$ cat src/rtl/seq_trigger.sv
// Pattern/edge trigger sequencer: watches a registered bus for a masked match and
// issues a delayed one-cycle start pulse, with optional holdoff and re-arm.
module seq_trigger #(
    parameter int IN_BITS  = 8,
    parameter int CNT_BITS = 16
) (
    input  logic                SEQ_CLK,
    input  logic                SEQ_RST_N,
    input  logic [IN_BITS-1:0]  SEQ_IN,
    input  logic [IN_BITS-1:0]  CONF_PATTERN,
    input  logic [IN_BITS-1:0]  CONF_MASK,
    input  logic                CONF_EDGE,
    input  logic                CONF_CONT,
    input  logic [CNT_BITS-1:0] CONF_DELAY,
    input  logic [CNT_BITS-1:0] CONF_HOLDOFF,
    input  logic                CONF_ARM,
    input  logic                CONF_ABORT,
    output logic                SEQ_EXT_START,
    output logic                BUSY,
    output logic                DONE,
    output logic [CNT_BITS-1:0] TRIG_CNT
);

    typedef enum logic [1:0] {IDLE, ARMED, DELAY, HOLDOFF} state_t;

    state_t              state_q, state_d;
    logic [IN_BITS-1:0]  s1_q, s1_d;
    logic                match_prev_q, match_prev_d;
    logic [CNT_BITS-1:0] cnt_q, cnt_d;
    logic                start_q, start_d;
    logic                done_q, done_d;
    logic [CNT_BITS-1:0] trig_cnt_q, trig_cnt_d;
    logic                match, trig, fire;

    always_comb begin
        s1_d         = SEQ_IN;
        match        = (((s1_q ^ CONF_PATTERN) & CONF_MASK) == '0);
        match_prev_d = match;
        trig         = CONF_EDGE ? (match & ~match_prev_q) : match;

        state_d    = state_q;
        cnt_d      = cnt_q;
        start_d    = 1'b0;
        done_d     = done_q;
        trig_cnt_d = trig_cnt_q;
        fire       = 1'b0;

        case (state_q)
            IDLE: begin
                if (CONF_ARM) begin
                    state_d    = ARMED;
                    done_d     = 1'b0;
                    trig_cnt_d = '0;
                end
            end
            ARMED: begin
                if (trig) begin
                    if (CONF_DELAY == '0) begin
                        fire = 1'b1;
                    end else begin
                        state_d = DELAY;
                        cnt_d   = CONF_DELAY;
                    end
                end
            end
            DELAY: begin
                // Counter holds the remaining cycles, so the last one fires.
                if (cnt_q == CNT_BITS'(1)) fire = 1'b1;
                else                       cnt_d = cnt_q - CNT_BITS'(1);
            end
            HOLDOFF: begin
                if (cnt_q == CNT_BITS'(1)) state_d = ARMED;
                else                       cnt_d   = cnt_q - CNT_BITS'(1);
            end
            default: state_d = IDLE;
        endcase

        if (fire) begin
            start_d = 1'b1;
            if (trig_cnt_q != '1) trig_cnt_d = trig_cnt_q + CNT_BITS'(1);
            if (CONF_CONT) begin
                if (CONF_HOLDOFF == '0) begin
                    state_d = ARMED;
                end else begin
                    state_d = HOLDOFF;
                    cnt_d   = CONF_HOLDOFF;
                end
            end else begin
                state_d = IDLE;
                done_d  = 1'b1;
            end
        end

        // Abort wins over arm and over a coincident fire; status is preserved.
        if (CONF_ABORT) begin
            state_d    = IDLE;
            cnt_d      = cnt_q;
            start_d    = 1'b0;
            done_d     = done_q;
            trig_cnt_d = trig_cnt_q;
        end
    end

    always_ff @(posedge SEQ_CLK or negedge SEQ_RST_N) begin
        if (!SEQ_RST_N) begin
            state_q      <= IDLE;
            s1_q         <= '0;
            match_prev_q <= 1'b1;
            cnt_q        <= '0;
            start_q      <= 1'b0;
            done_q       <= 1'b0;
            trig_cnt_q   <= '0;
        end else begin
            state_q      <= state_d;
            s1_q         <= s1_d;
            match_prev_q <= match_prev_d;
            cnt_q        <= cnt_d;
            start_q      <= start_d;
            done_q       <= done_d;
            trig_cnt_q   <= trig_cnt_d;
        end
    end

    assign SEQ_EXT_START = start_q;
    assign BUSY          = (state_q != IDLE);
    assign DONE          = done_q;
    assign TRIG_CNT      = trig_cnt_q;

endmodule

$ cat config.mk
export PLATFORM = asap7
export DESIGN_NAME = seq_trigger
export DESIGN_NICKNAME = d
export VERILOG_FILES = /design/src/rtl/seq_trigger.sv
export SDC_FILE = /design/constraint.sdc
export NUM_CORES = 1
export LEC_CHECK = 0
export BUFFER_PORTS_ARGS = -buffer_cell BUFx2_ASAP7_75t_R
export CAP_MARGIN = 20
export CORE_MARGIN = 2
export CORE_UTILIZATION = 56
export CORNER = BC
export CTS_CLUSTER_DIAMETER = 40
export CTS_CLUSTER_SIZE = 28
export DETAILED_ROUTE_END_ITERATION = 16
export PLACE_DENSITY = 0.83
export SLEW_MARGIN = 15
export SYNTH_ARGS = -nofsm -noshare
export SYNTH_HDL_FRONTEND = slang
export SYNTH_SLANG_ARGS = --single-unit
export TNS_END_PERCENT = 1
$ cat constraint.sdc
# times in ps, capacitances in fF
create_clock -name SEQ_CLK -period 290 [get_ports SEQ_CLK]
set_input_delay 14.5 -clock SEQ_CLK [delete_from_list [all_inputs] [get_ports SEQ_CLK]]
set_output_delay 14.5 -clock SEQ_CLK [all_outputs]
set_load 5 [all_outputs]
After elaboration in Yosys (flattened, before gate mapping):

Cells that the tools add are included.

* register bits after elaboration: 45
* input port bits: 62
* output and inout bits: 19
* logic and storage cells: 61

* add/sub/neg operators: 2
* equality and inequality tests: 9
* multiplexer cells: 31
* bitwise gates (word level): 4
* reduce and logical (&&, ||, !) cells: 8

Operators with widths (number)
* $mux W16: 10
* $logic_not A16 Y1: 2
* $pmux W16 S2: 1
* $add A16 B1 Y16 const B: 1
* $eq A16 B1 Y1 const B: 1
* $mux W2: 8
* $ne A16 B16 Y1 const B: 1
* $ne A4 B4 Y1 const B: 4
* $sub A16 B1 Y16 const B: 1
* $mux W1: 10
* $and A8 B8 Y8: 1
* $logic_not A8 Y1: 1
* $xor A8 B8 Y8: 1
* $pmux W2 S3: 1
* $reduce_and A5 Y1: 1
* $reduce_bool A5 Y1: 1
* $eq A2 B2 Y1 const B: 2
* $eq A2 B1 Y1 const B: 1
* $logic_not A2 Y1: 1
* $pmux W1 S2: 1
* $reduce_bool A2 Y1: 1
* $reduce_or A2 Y1: 1
* $and A1 B1 Y1: 1
* $not A1 Y1: 1

Depth between registers and ports, before layout:

Gate-level depths: netlist of run 1.

* depth in word-level cells: 10
* depth in mapped cells: 9
* gate-level depth less buffers: 7

Least setup slack after synthesis of run 1:

OpenSTA, ideal clock, no wires.

* path kind: register to register
* start: reg cnt_q[5]
* end: reg cnt_q[0]
* setup time: 14.8 ps
* arrival: 237.6 ps
* required time: 275.2 ps
* path slack: 37.7 ps
* cell stages (with the launch flop): 9
* buffers on the path: 1
* period minus slack after synthesis: 252.3 ps
* cell sequence: DFFASRHQNx1 > AND3x1 > AND4x1 > AND5x1 > AOI21x1 > OAI21x1 > BUFx2 > OR4x1 > OA211x2

* cells in the longest elaborated chain, start to end: 6
* elaborated cells on any way between the ends: 8
* classes of those cells: 1 x eq/ne; 7 x mux

Ends and longest elaborated chain
* start: declaration: RTL line 29 `logic [CNT_BITS-1:0] cnt_q, cnt_d;`
* start signal: assignment: RTL line 117 `cnt_q <= cnt_d;`
* $eq A16 B1 Y1 *: RTL line 68, 72
* $mux W16: RTL line 68, 72
* $pmux W16 S2: RTL line 48 `case (state_q)`
* $mux W16: RTL line 82 `if (CONF_HOLDOFF == '0) begin`
* $mux W16: RTL line 81 `if (CONF_CONT) begin`
* $mux W16 *: RTL line 78 `if (fire) begin`

Mark *: on every way between the ends. The rest lies on a longest branch, timed or not.
A chain may end at the register's enable or synchronous reset.

Worst setup path in the final report of run 1:

* start: reg s1_q[0]
* end: reg cnt_q[11]

* cells in the longest elaborated chain, start to end: 10
* elaborated cells on any way between the ends: 12
* classes of those cells: 8 x mux; 3 x bitwise; 1 x reduce/logical

Ends and longest elaborated chain
* start: declaration: RTL line 27 `logic [IN_BITS-1:0] s1_q, s1_d;`
* start signal: assignment: RTL line 107 `s1_q <= '0;`
* start signal: assignment: RTL line 115 `s1_q <= s1_d;`
* $xor A8 B8 Y8 *: RTL line 37 `match = (((s1_q ^ CONF_PATTERN) & CONF_MASK) == '0);`
* $and A8 B8 Y8 *: RTL line 37
* $logic_not A8 Y1 *: RTL line 37
* $and A1 B1 Y1: RTL line 39 `trig = CONF_EDGE ? (match & ~match_prev_q) : match;`
* $mux W1 *: RTL line 39
* $mux W16: RTL line 57 `if (trig) begin`
* $pmux W16 S2: RTL line 48
* $mux W16: RTL line 82
* $mux W16: RTL line 81
* $mux W16 *: RTL line 78

Marked as above.

==> summary.txt, run 1 <==
GRT
  • Vias in the first global route: 3959
  • Largest net degree at the start of global routing: 25
  • First-pass GRT wire length: 1980 um
  • Overflow after GRT: 0
  • Total GRT Usage: 9.03%

Timing
  • Worst-margin pin slew: 89.4 ps
  • Hold Slack: 1.60 ps
  • Unrepaired setup endpoints after global routing: false
  • Crit path time final: 279 ps
  • Setup Skew: 4.90 ps
  • Slew headroom: 72.0%
  • Peak Freq: 3.59 GHz
  • Final hold vios: 0
  • Final setup fails: 0
  • Final Slew Violations: 0
  • Fin Setup TNS: 0 ps
  • Final Cycle Share: 96.2%

Worst setup path
  • Crit-path max cell delay: 54 ps
  • Startpoint Class: flip-flop
  • CP endpoint kind: flip-flop
  • Worst-path cell chain: XNOR2x1 -> AO222x2 -> OR4x1 -> OA33x2 -> OR3x1 -> OA22x2 -> OA21x2
  • WS Path Type: flip-flop to flip-flop
  • Worst EP arrival: 319 ps
  • Reg-to-reg setup timing slack: 11 ps
  • CP Max Fanout: 16
  • CP max-delay cell: OR3x1
  • CP bufs+invs: 0
  • Crit path max-delay family: compound AO/OA/AOI/OAI gates
  • Worst EP required: 330 ps

Die
  • DIE AREA: 171 um2
  • Row count: 32
  • Initial Utilization: 59.5%
  • I/O Pins: 81
  • CORE AREA: 77.4 um2
  • Die X: 13.1 um
  • Die height: 13.1 um

Drt
  • Vias per Instance: 7.32
  • Routed WL: 1270 um
  • Vias: 4332
  • Post-DR wirelength/cell: 2.14 um
  • Drt pass-1 iters: 4
  • DRT iter0 DRCs: 159
  • DR WL M3: 610 um
  • Routed wl M4: 203 um
  • Post-route ant nets: 0
  • M2 WL: 391 um
  • Post-route DRC: 0

CTS
  • Post-CTS Resized: 0
  • Worst-path clk slew: 34 ps
  • CTS tree: built
  • CTS Buffer Depth: 2
  • H-tree depth: 2
  • Worst-Skew Late Latency: 43 ps
  • Root Buffer: BUFx2
  • CTS Sinks: 45
  • TritonCTS buffer count: 5

Synth
  • Post-synthesis sequential area ratio: 37.0%
  • Yosys top cell by area: DFFASRHQNx1
  • Syn. warnings: 1
  • Netlist Area Pre-Place: 46.1 um2
  • Register bit count reported by yosys: 45
  • Yosys cell types: 36
  • Synth top area cells: DFFASRHQNx1, OA211x2, NAND2x1
  • Synthesized area per cell: 0.136 um2
  • Synth Instances: 339
  • Area fraction of the dominant cell type after synthesis: 37.0%

Finish
  • Diode count: 0
  • Layout fillers: 410
  • Register area: 17.1 um2
  • Share of cells above drive strength 1: 41.3%
  • Layout area overhead: 31.3%
  • Area of the multi-input gates: 26.2 um2
  • Non-Filler Instances: 592
  • Commonest non-fill, non-tap cell in the layout: BUFx2
  • Nets: 589
  • Most frequent cells in the layout: BUFx2, DFFASRHQNx1, TIEHIx1

Worst hold path
  • Hold WC Path Type: input pin to flip-flop

Pwr
  • Peak VDD IR: 4460 uV
  • Leak: 31.8 nW
  • Pwr Density: 14600 nW/um2

Status
  • Status: finished clean

Flow run
  • Max-Cap Viols: 0

Placement
  • IO Port Bufs: 80
  • Routability Congestion: 0.602
  • Placed insts: 529
  • Hpwl dp: 947 um
[stage by stage]
stage	worst slack, ps	util [%]	total power [mW]	instance area, um2
2_1_floorplan	37.7	-	0.650	48.0
3_3_place_gp	26.2	72.1	0.745	55.9
3_5_place_dp	21.4	72.1	0.750	55.9
4_1_cts	17.7	77.4	0.875	60.0
5_1_grt	8.73	78.1	0.909	60.5
6_report	11.1	78.1	0.885	60.5
[what timing repair did]
action	CTS	global route
setup buffers	0	0
hold endpoints to repair	48	7
hold buffers	48	7
[worst register-to-register path, stage delays in order (launching register included)]
cell and delay, ps:
DFFASRHQNx1 50, XNOR2x1 21, AO222x2 30, OR4x1 36, OA33x2 36, OR3x1 55, OA22x2 36, OA21x2 13
[per-layer routing]
layer	share of wire, %	track usage (%)
M2	31	18.5
M3	48	18.7
M4	16	3.98
M5	4.8	2.74
M6	0	0
M7	0	0
[logic make-up after synthesis]
group           synth area share [%]
simple gates                    29.3
other cells                   0.0950
compound gates                  23.6
flops                           37.0
buf+inv                         5.98
xor+xnor                        3.93
[synth_stat cells]
master,instances
INVx1,34
AO222x2,1
OAI22x1,2
BUFx2,9
XNOR2x1,3
AND2x4,1
AOI21x1,5
OA33x2,1
AND4x1,10
OA22x2,2
BUFx6f,2
OR5x1,5
AOI211x1,3
OR3x1,21
DFFASRHQNx1,45
NOR3x1,6
OR4x1,21
AND5x1,3
OAI21x1,14
NAND2x1,27
TIEHIx1,1
INVx2,1
OR2x2,7
AO32x1,7
AND2x2,8
AO21x1,14
AND3x1,25
BUFx3,3
AOI22x1,4
XNOR2x2,7
OA211x2,21
XOR2x2,1
NOR2x1,7
OA21x2,9
AO22x1,5
AO221x1,4
[flip-flops by register name, summed over array words and instances, names as in the netlist]
name,cells
match_prev_q,1
cnt_q,16
s1_q,8
DONE,1
TRIG_CNT,16
SEQ_EXT_START,1
state_q,2
[power by group]
part | switching [mW] | total, mW | internal, mW
Sequential | 0.0493 | 0.301 | 0.251
Clock | 0.0830 | 0.116 | 0.0332
Combinational | 0.227 | 0.469 | 0.242
[final timing paths]
path,from,end,depth (start not counted)
worst max register to register,s1_q[0],cnt_q[11],7
min in group asynchronous,SEQ_RST_N,match_prev_q,5
worst max-delay path,s1_q[0],cnt_q[11],7
worst min-delay path,CONF_HOLDOFF[2],cnt_q[2],3
worst min register to register,DONE,DONE,1
max in group asynchronous,SEQ_RST_N,state_q[0],5
[cell type report]
class	instances	area share (%)
well taps	64	3.09
tie cells	45	3.25
clock inverters	2	0.289
repair buffers	151	18.6
inverters	35	2.55
flip-flops and latches	45	28.2
multi-input cells	244	43.3
clock buffers	6	0.723
Power figures use the tool's default switching activity.
==> run 2: changes to the inputs <==
- CORE_UTILIZATION: 56 -> 50
- PLACE_DENSITY: 0.83 -> 0.78
- clock period: 290 -> 240 ps (I/O delays scaled with it)
==> summary.txt, run 2 (same netlist as run 1, synthesis figures left out) <==
Worst setup path
  • Worst-path cell chain: XNOR2x1 -> AO222x2 -> OR4x1 -> OA33x2 -> BUFx6f -> OR3x1 -> BUFx2 -> OA211x2
  • Worst EP required: 279 ps
  • CP endpoint kind: flip-flop
  • FF-to-FF End: cnt_q[13]
  • Crit-path max cell delay: 49 ps
  • Startpoint Class: flip-flop
  • CP bufs+invs: 2
  • Worst EP arrival: 290 ps
  • CP Max Fanout: 8
  • FF-to-FF Start: s1_q[0]
  • WS Path Type: flip-flop to flip-flop
  • CP max-delay cell: DFFASRHQNx1
  • Reg-to-reg setup timing slack: -11 ps
  • Worst Reg-to-Reg Cells: 8
  • Crit path max-delay family: compound AO/OA/AOI/OAI gates

Drt
  • Routed wl M4: 207 um
  • DR WL M3: 700 um
  • Routed WL: 1380 um
  • Post-DR wirelength/cell: 2.09 um
  • Post-route ant nets: 0
  • DRT iter0 DRCs: 107
  • Vias per Instance: 6.94
  • Drt pass-1 iters: 4
  • M2 WL: 408 um
  • Vias: 4600
  • Post-route DRC: 0

Timing
  • Slew headroom: 68.7%
  • Final setup fails: 22
  • Worst-margin pin slew: 100 ps
  • Final Slew Violations: 0
  • Peak Freq: 3.98 GHz
  • Worst Slack Setup Final: -11.0 ps
  • Fin Setup TNS: -127 ps
  • Final hold vios: 0
  • Setup Skew: 5.26 ps
  • Crit path time final: 251 ps
  • Unrepaired setup endpoints after global routing: true
  • Final Cycle Share: 105%

Worst hold path
  • Worst Hold Depth: 3
  • WHS Endpoint: cnt_q[1]
  • Min-delay src: CONF_DELAY[1]
  • Hold WC Path Type: input pin to flip-flop

Finish
  • Post-route cell area: 67.6 um2
  • Commonest non-fill, non-tap cell in the layout: BUFx2
  • Most frequent cells in the layout: BUFx2, BUFx3, DFFASRHQNx1, TIEHIx1, INVx1
  • Non-Filler Instances: 663
  • Share of cells above drive strength 1: 48.7%
  • Diode count: 0
  • Post-layout util: 77.4%
  • Layout area overhead: 46.7%
  • Nets: 656

CTS
  • CTS Sinks: 45
  • Worst-path clk slew: 33 ps
  • Root Buffer: BUFx2
  • TritonCTS buffer count: 5
  • CTS Buffer Depth: 2
  • CTS tree: built
  • Worst-Skew Late Latency: 43 ps
  • H-tree depth: 2

Pwr
  • Peak VDD IR: 6550 uV
  • Pwr Density: 17600 nW/um2
  • Leak: 40.0 nW
  • Total chip power: 1.19 mW

Placement
  • Routability Congestion: 0.568
  • Placed insts: 583
  • Hpwl dp: 1010 um
  • IO Port Bufs: 80
  • Placed cell areas: 60.7 um2

Status
  • Status: finished with violations
  • Failing checks: negative setup slack

GRT
  • Overflow after GRT: 0
  • Largest net degree at the start of global routing: 29
  • Vias in the first global route: 4317
  • First-pass GRT wire length: 2140 um
  • Total GRT Usage: 8.93%

Die
  • Die X: 13.6 um
  • Row count: 34
  • Die height: 13.6 um
  • Initial Utilization: 52.8%
  • DIE AREA: 185 um2
  • I/O Pins: 81
  • CORE AREA: 87.2 um2

Flow run
  • Max-Cap Viols: 0
## run 2: repair_timing
item                                    4_1_cts  5_1_grt
hold endpoints to repair                     59        4
resized for setup                             4        3
setup buffers                                 0        1
hold buffers                                 66        4
gates cloned                                  0        1
pin swaps                                    20        7
endpoints found under the setup margin       28       30
## run 2: worst max path at each step
stage / startpoint / slack [ps] / depth (start not counted) / end
after global routing: s1_q[0] / -17 / 8 / cnt_q[13]
after CTS: s1_q[7] / -9 / 9 / cnt_q[11]
after floorplan: TRIG_CNT[0] / -6 / 8 / TRIG_CNT[15]
after global placement: s1_q[0] / -3 / 9 / cnt_q[3]
after detailed placement: s1_q[7] / -6 / 9 / cnt_q[3]
final: s1_q[0] / -11 / 8 / cnt_q[13]
## run 2: power by group
group          internal, mW  leakage [nW]  switching [mW]
logic                 0.347          34.2           0.316
clock network        0.0794         0.680          0.0981
registers             0.304          5.09          0.0417
## run 2: cell type report
cell class / instances / area, um2
clock buffers: 7 / 0.773
clock inverters: 1 / 0.102
fillers: 455 / 19.7
inverters: 35 / 1.55
multi-input cells: 244 / 26.9
flip-flops and latches: 45 / 17.1
well taps: 68 / 1.98
tie cells: 45 / 1.97
repair buffers: 218 / 17.3
## run 2: worst reg2reg max path, stage by stage, from the launching register on
cell         delay [ps]
DFFASRHQNx1          49
XNOR2x1              20
AO222x2              30
OR4x1                26
OA33x2               31
BUFx6f               16
OR3x1                24
BUFx2                25
OA211x2              27
## run 2: through the flow
step	hold WS (ps)	setup slack (ps)
after floorplan	-13.8	-5.79
after detailed placement	13.1	-5.58
final	1.96	-11.0
after CTS	0.0820	-9.21
after global placement	13.1	-3.09
after global routing	0.456	-17.1
## run 2: metal layers
layer,share of wire (%),global-route usage (%),vias up
M1,-,-,1721
M2,30,17.3,2413
M3,51,19.4,398
M6,0,0,0
M4,15,3.67,68
M5,4.8,3.03,0
M7,0,0,-
==> run 3: changes to the inputs <==
- CORE_UTILIZATION: 50 -> 60
- PLACE_DENSITY: 0.78 -> 0.88
- REMOVE_ABC_BUFFERS: default -> 1
- clock period: 240 -> 320 ps (I/O delays scaled with it)
==> summary.txt, run 3 (same netlist as run 1, synthesis figures left out) <==
Pwr
  • Peak VDD IR: 4190 uV
  • Total chip power: 777 uW
  • Leak: 30.2 nW
  • Pwr Density: 13300 nW/um2

Flow run
  • Max-Cap Viols: 0

Placement
  • Routability Congestion: 0.609
  • Placed cell areas: 54.6 um2
  • IO Port Bufs: 80
  • Hpwl dp: 910 um

CTS
  • Worst-path clk slew: 32 ps
  • CTS tree: built
  • CTS Buffer Depth: 2
  • Postcts setup bufs: 0
  • TritonCTS buffer count: 5
  • Worst-Skew Late Latency: 42 ps
  • H-tree depth: 2
  • CTS Sinks: 45
  • Root Buffer: BUFx2

Drt
  • Routed WL: 1230 um
  • DRT iter0 DRCs: 109
  • Vias: 4255
  • Vias per Instance: 7.56
  • Drt pass-1 iters: 4
  • Post-DR wirelength/cell: 2.18 um
  • Post-route DRC: 0
  • Post-route ant nets: 0

Timing
  • Peak Freq: 3.52 GHz
  • Hold Slack: -1.82 ps
  • Final Cycle Share: 88.7%
  • Final setup fails: 0
  • Fin Setup TNS: 0 ps
  • Slew headroom: 53.8%
  • Final Slew Violations: 0
  • Setup Skew: 4.73 ps
  • Unrepaired setup endpoints after global routing: false
  • Final hold vios: 3
  • Worst-margin pin slew: 148 ps
  • Crit path time final: 284 ps

GRT
  • First-pass GRT wire length: 1950 um
  • Vias in the first global route: 3898
  • Overflow after GRT: 0
  • Largest net degree at the start of global routing: 46
  • Total GRT Usage: 9.05%

Finish
  • Commonest non-fill, non-tap cell in the layout: BUFx2
  • Layout area overhead: 26.7%
  • Register area: 17.1 um2
  • Post-route cell area: 58.3 um2
  • Layout fillers: 365
  • Most frequent cells in the layout: BUFx2, DFFASRHQNx1, TIEHIx1
  • Diode count: 0
  • Share of cells above drive strength 1: 38.1%
  • Post-layout util: 80.2%
  • Nets: 562
  • Area of the multi-input gates: 26.2 um2

Die
  • Die height: 12.8 um
  • Die X: 12.8 um
  • CORE AREA: 72.8 um2
  • Initial Utilization: 63.3%
  • I/O Pins: 81
  • DIE AREA: 163 um2
  • Row count: 31

Worst setup path
  • FF-to-FF Start: s1_q[7]
  • CP Max Fanout: 16
  • CP Launch Point: s1_q[7]
  • Worst EP required: 359 ps
  • WS Path Type: flip-flop to flip-flop
  • Startpoint Class: flip-flop
  • Worst EP arrival: 323 ps
  • CP endpoint kind: flip-flop

Worst hold path
  • Hold WC Path Type: input pin to asynchronous set/reset pin

Status
  • Status: finished with violations
  • Failing checks: negative hold slack
[run 3: cell types whose count changed in the layout (fill, tap and decap cells not counted), moves of 3 or more]
cell / previous run / this run
BUFx2: 156 / 128
BUFx3: 60 / 2
AND5x2: 3 / 0
BUFx6f: 7 / 0
AND5x1: 0 / 3
[run 3: path summary, 6_finish.rpt]
kind,end,slack (ps),cells past startpoint
worst min-delay path,cnt_q[13],-2,1
min in group SEQ_CLK,TRIG_CNT[10],3,4
worst min register to register,DONE,39,1
worst max register to register,cnt_q[3],36,7
worst max-delay path,cnt_q[3],36,7
max in group asynchronous,match_prev_q,267,1
[run 3: worst max-delay path: stages (launching register included)]
cell         delay (ps)
DFFASRHQNx1          49
XNOR2x1              22
AO222x2              31
OR4x1                37
OA33x2               36
OR3x1                52
OA22x2               35
OA21x2               13
[run 3: final cells by class]
type / instances / share of cell area, %
clock buffer: 7 / 1.05
sequential: 45 / 29.2
timing repair buffer: 124 / 15.5
inverter: 35 / 2.65
clock inverter: 1 / 0.125
tie: 45 / 3.37
tap: 62 / 3.10
multi-input combinational: 244 / 44.9
[run 3: timing repair]
item                                    4_1_cts  5_1_grt
endpoints found under the setup margin        0        0
hold endpoints to repair                     25        0
hold buffers                                 42        0
resized for setup                             0        0
[run 3: through the flow]
stage / setup WS [ps] / cells / hold WS, ps
after floorplan: 61.9 / 369 / -9.79
after global placement: 48.7 / 513 / 17.1
after detailed placement: 48.5 / 513 / 17.1
after CTS: 44.2 / 563 / 1.29
after global routing: 29.0 / 563 / 0.163
final: 36.1 / 563 / -1.82
[run 3: power breakdown]
group          leakage (nW)  total [mW]  internal, mW  switching [mW]
Combinational          24.7       0.365         0.192           0.173
Sequential             5.09       0.301         0.228          0.0724
Clock                 0.462       0.111        0.0411          0.0697
[run 3: metal layers]
layer  share of wire [%]  wire, um  vias up  global-route usage [%]
M7                     0         0        -                       0
M6                     0         0        0                       0
M5                   5.1        62        0                    3.04
M4                    17       204       62                    4.13
M3                    48       583      441                    18.1
M2                    31       375     2219                    19.1
M1                     -         -     1533                       -
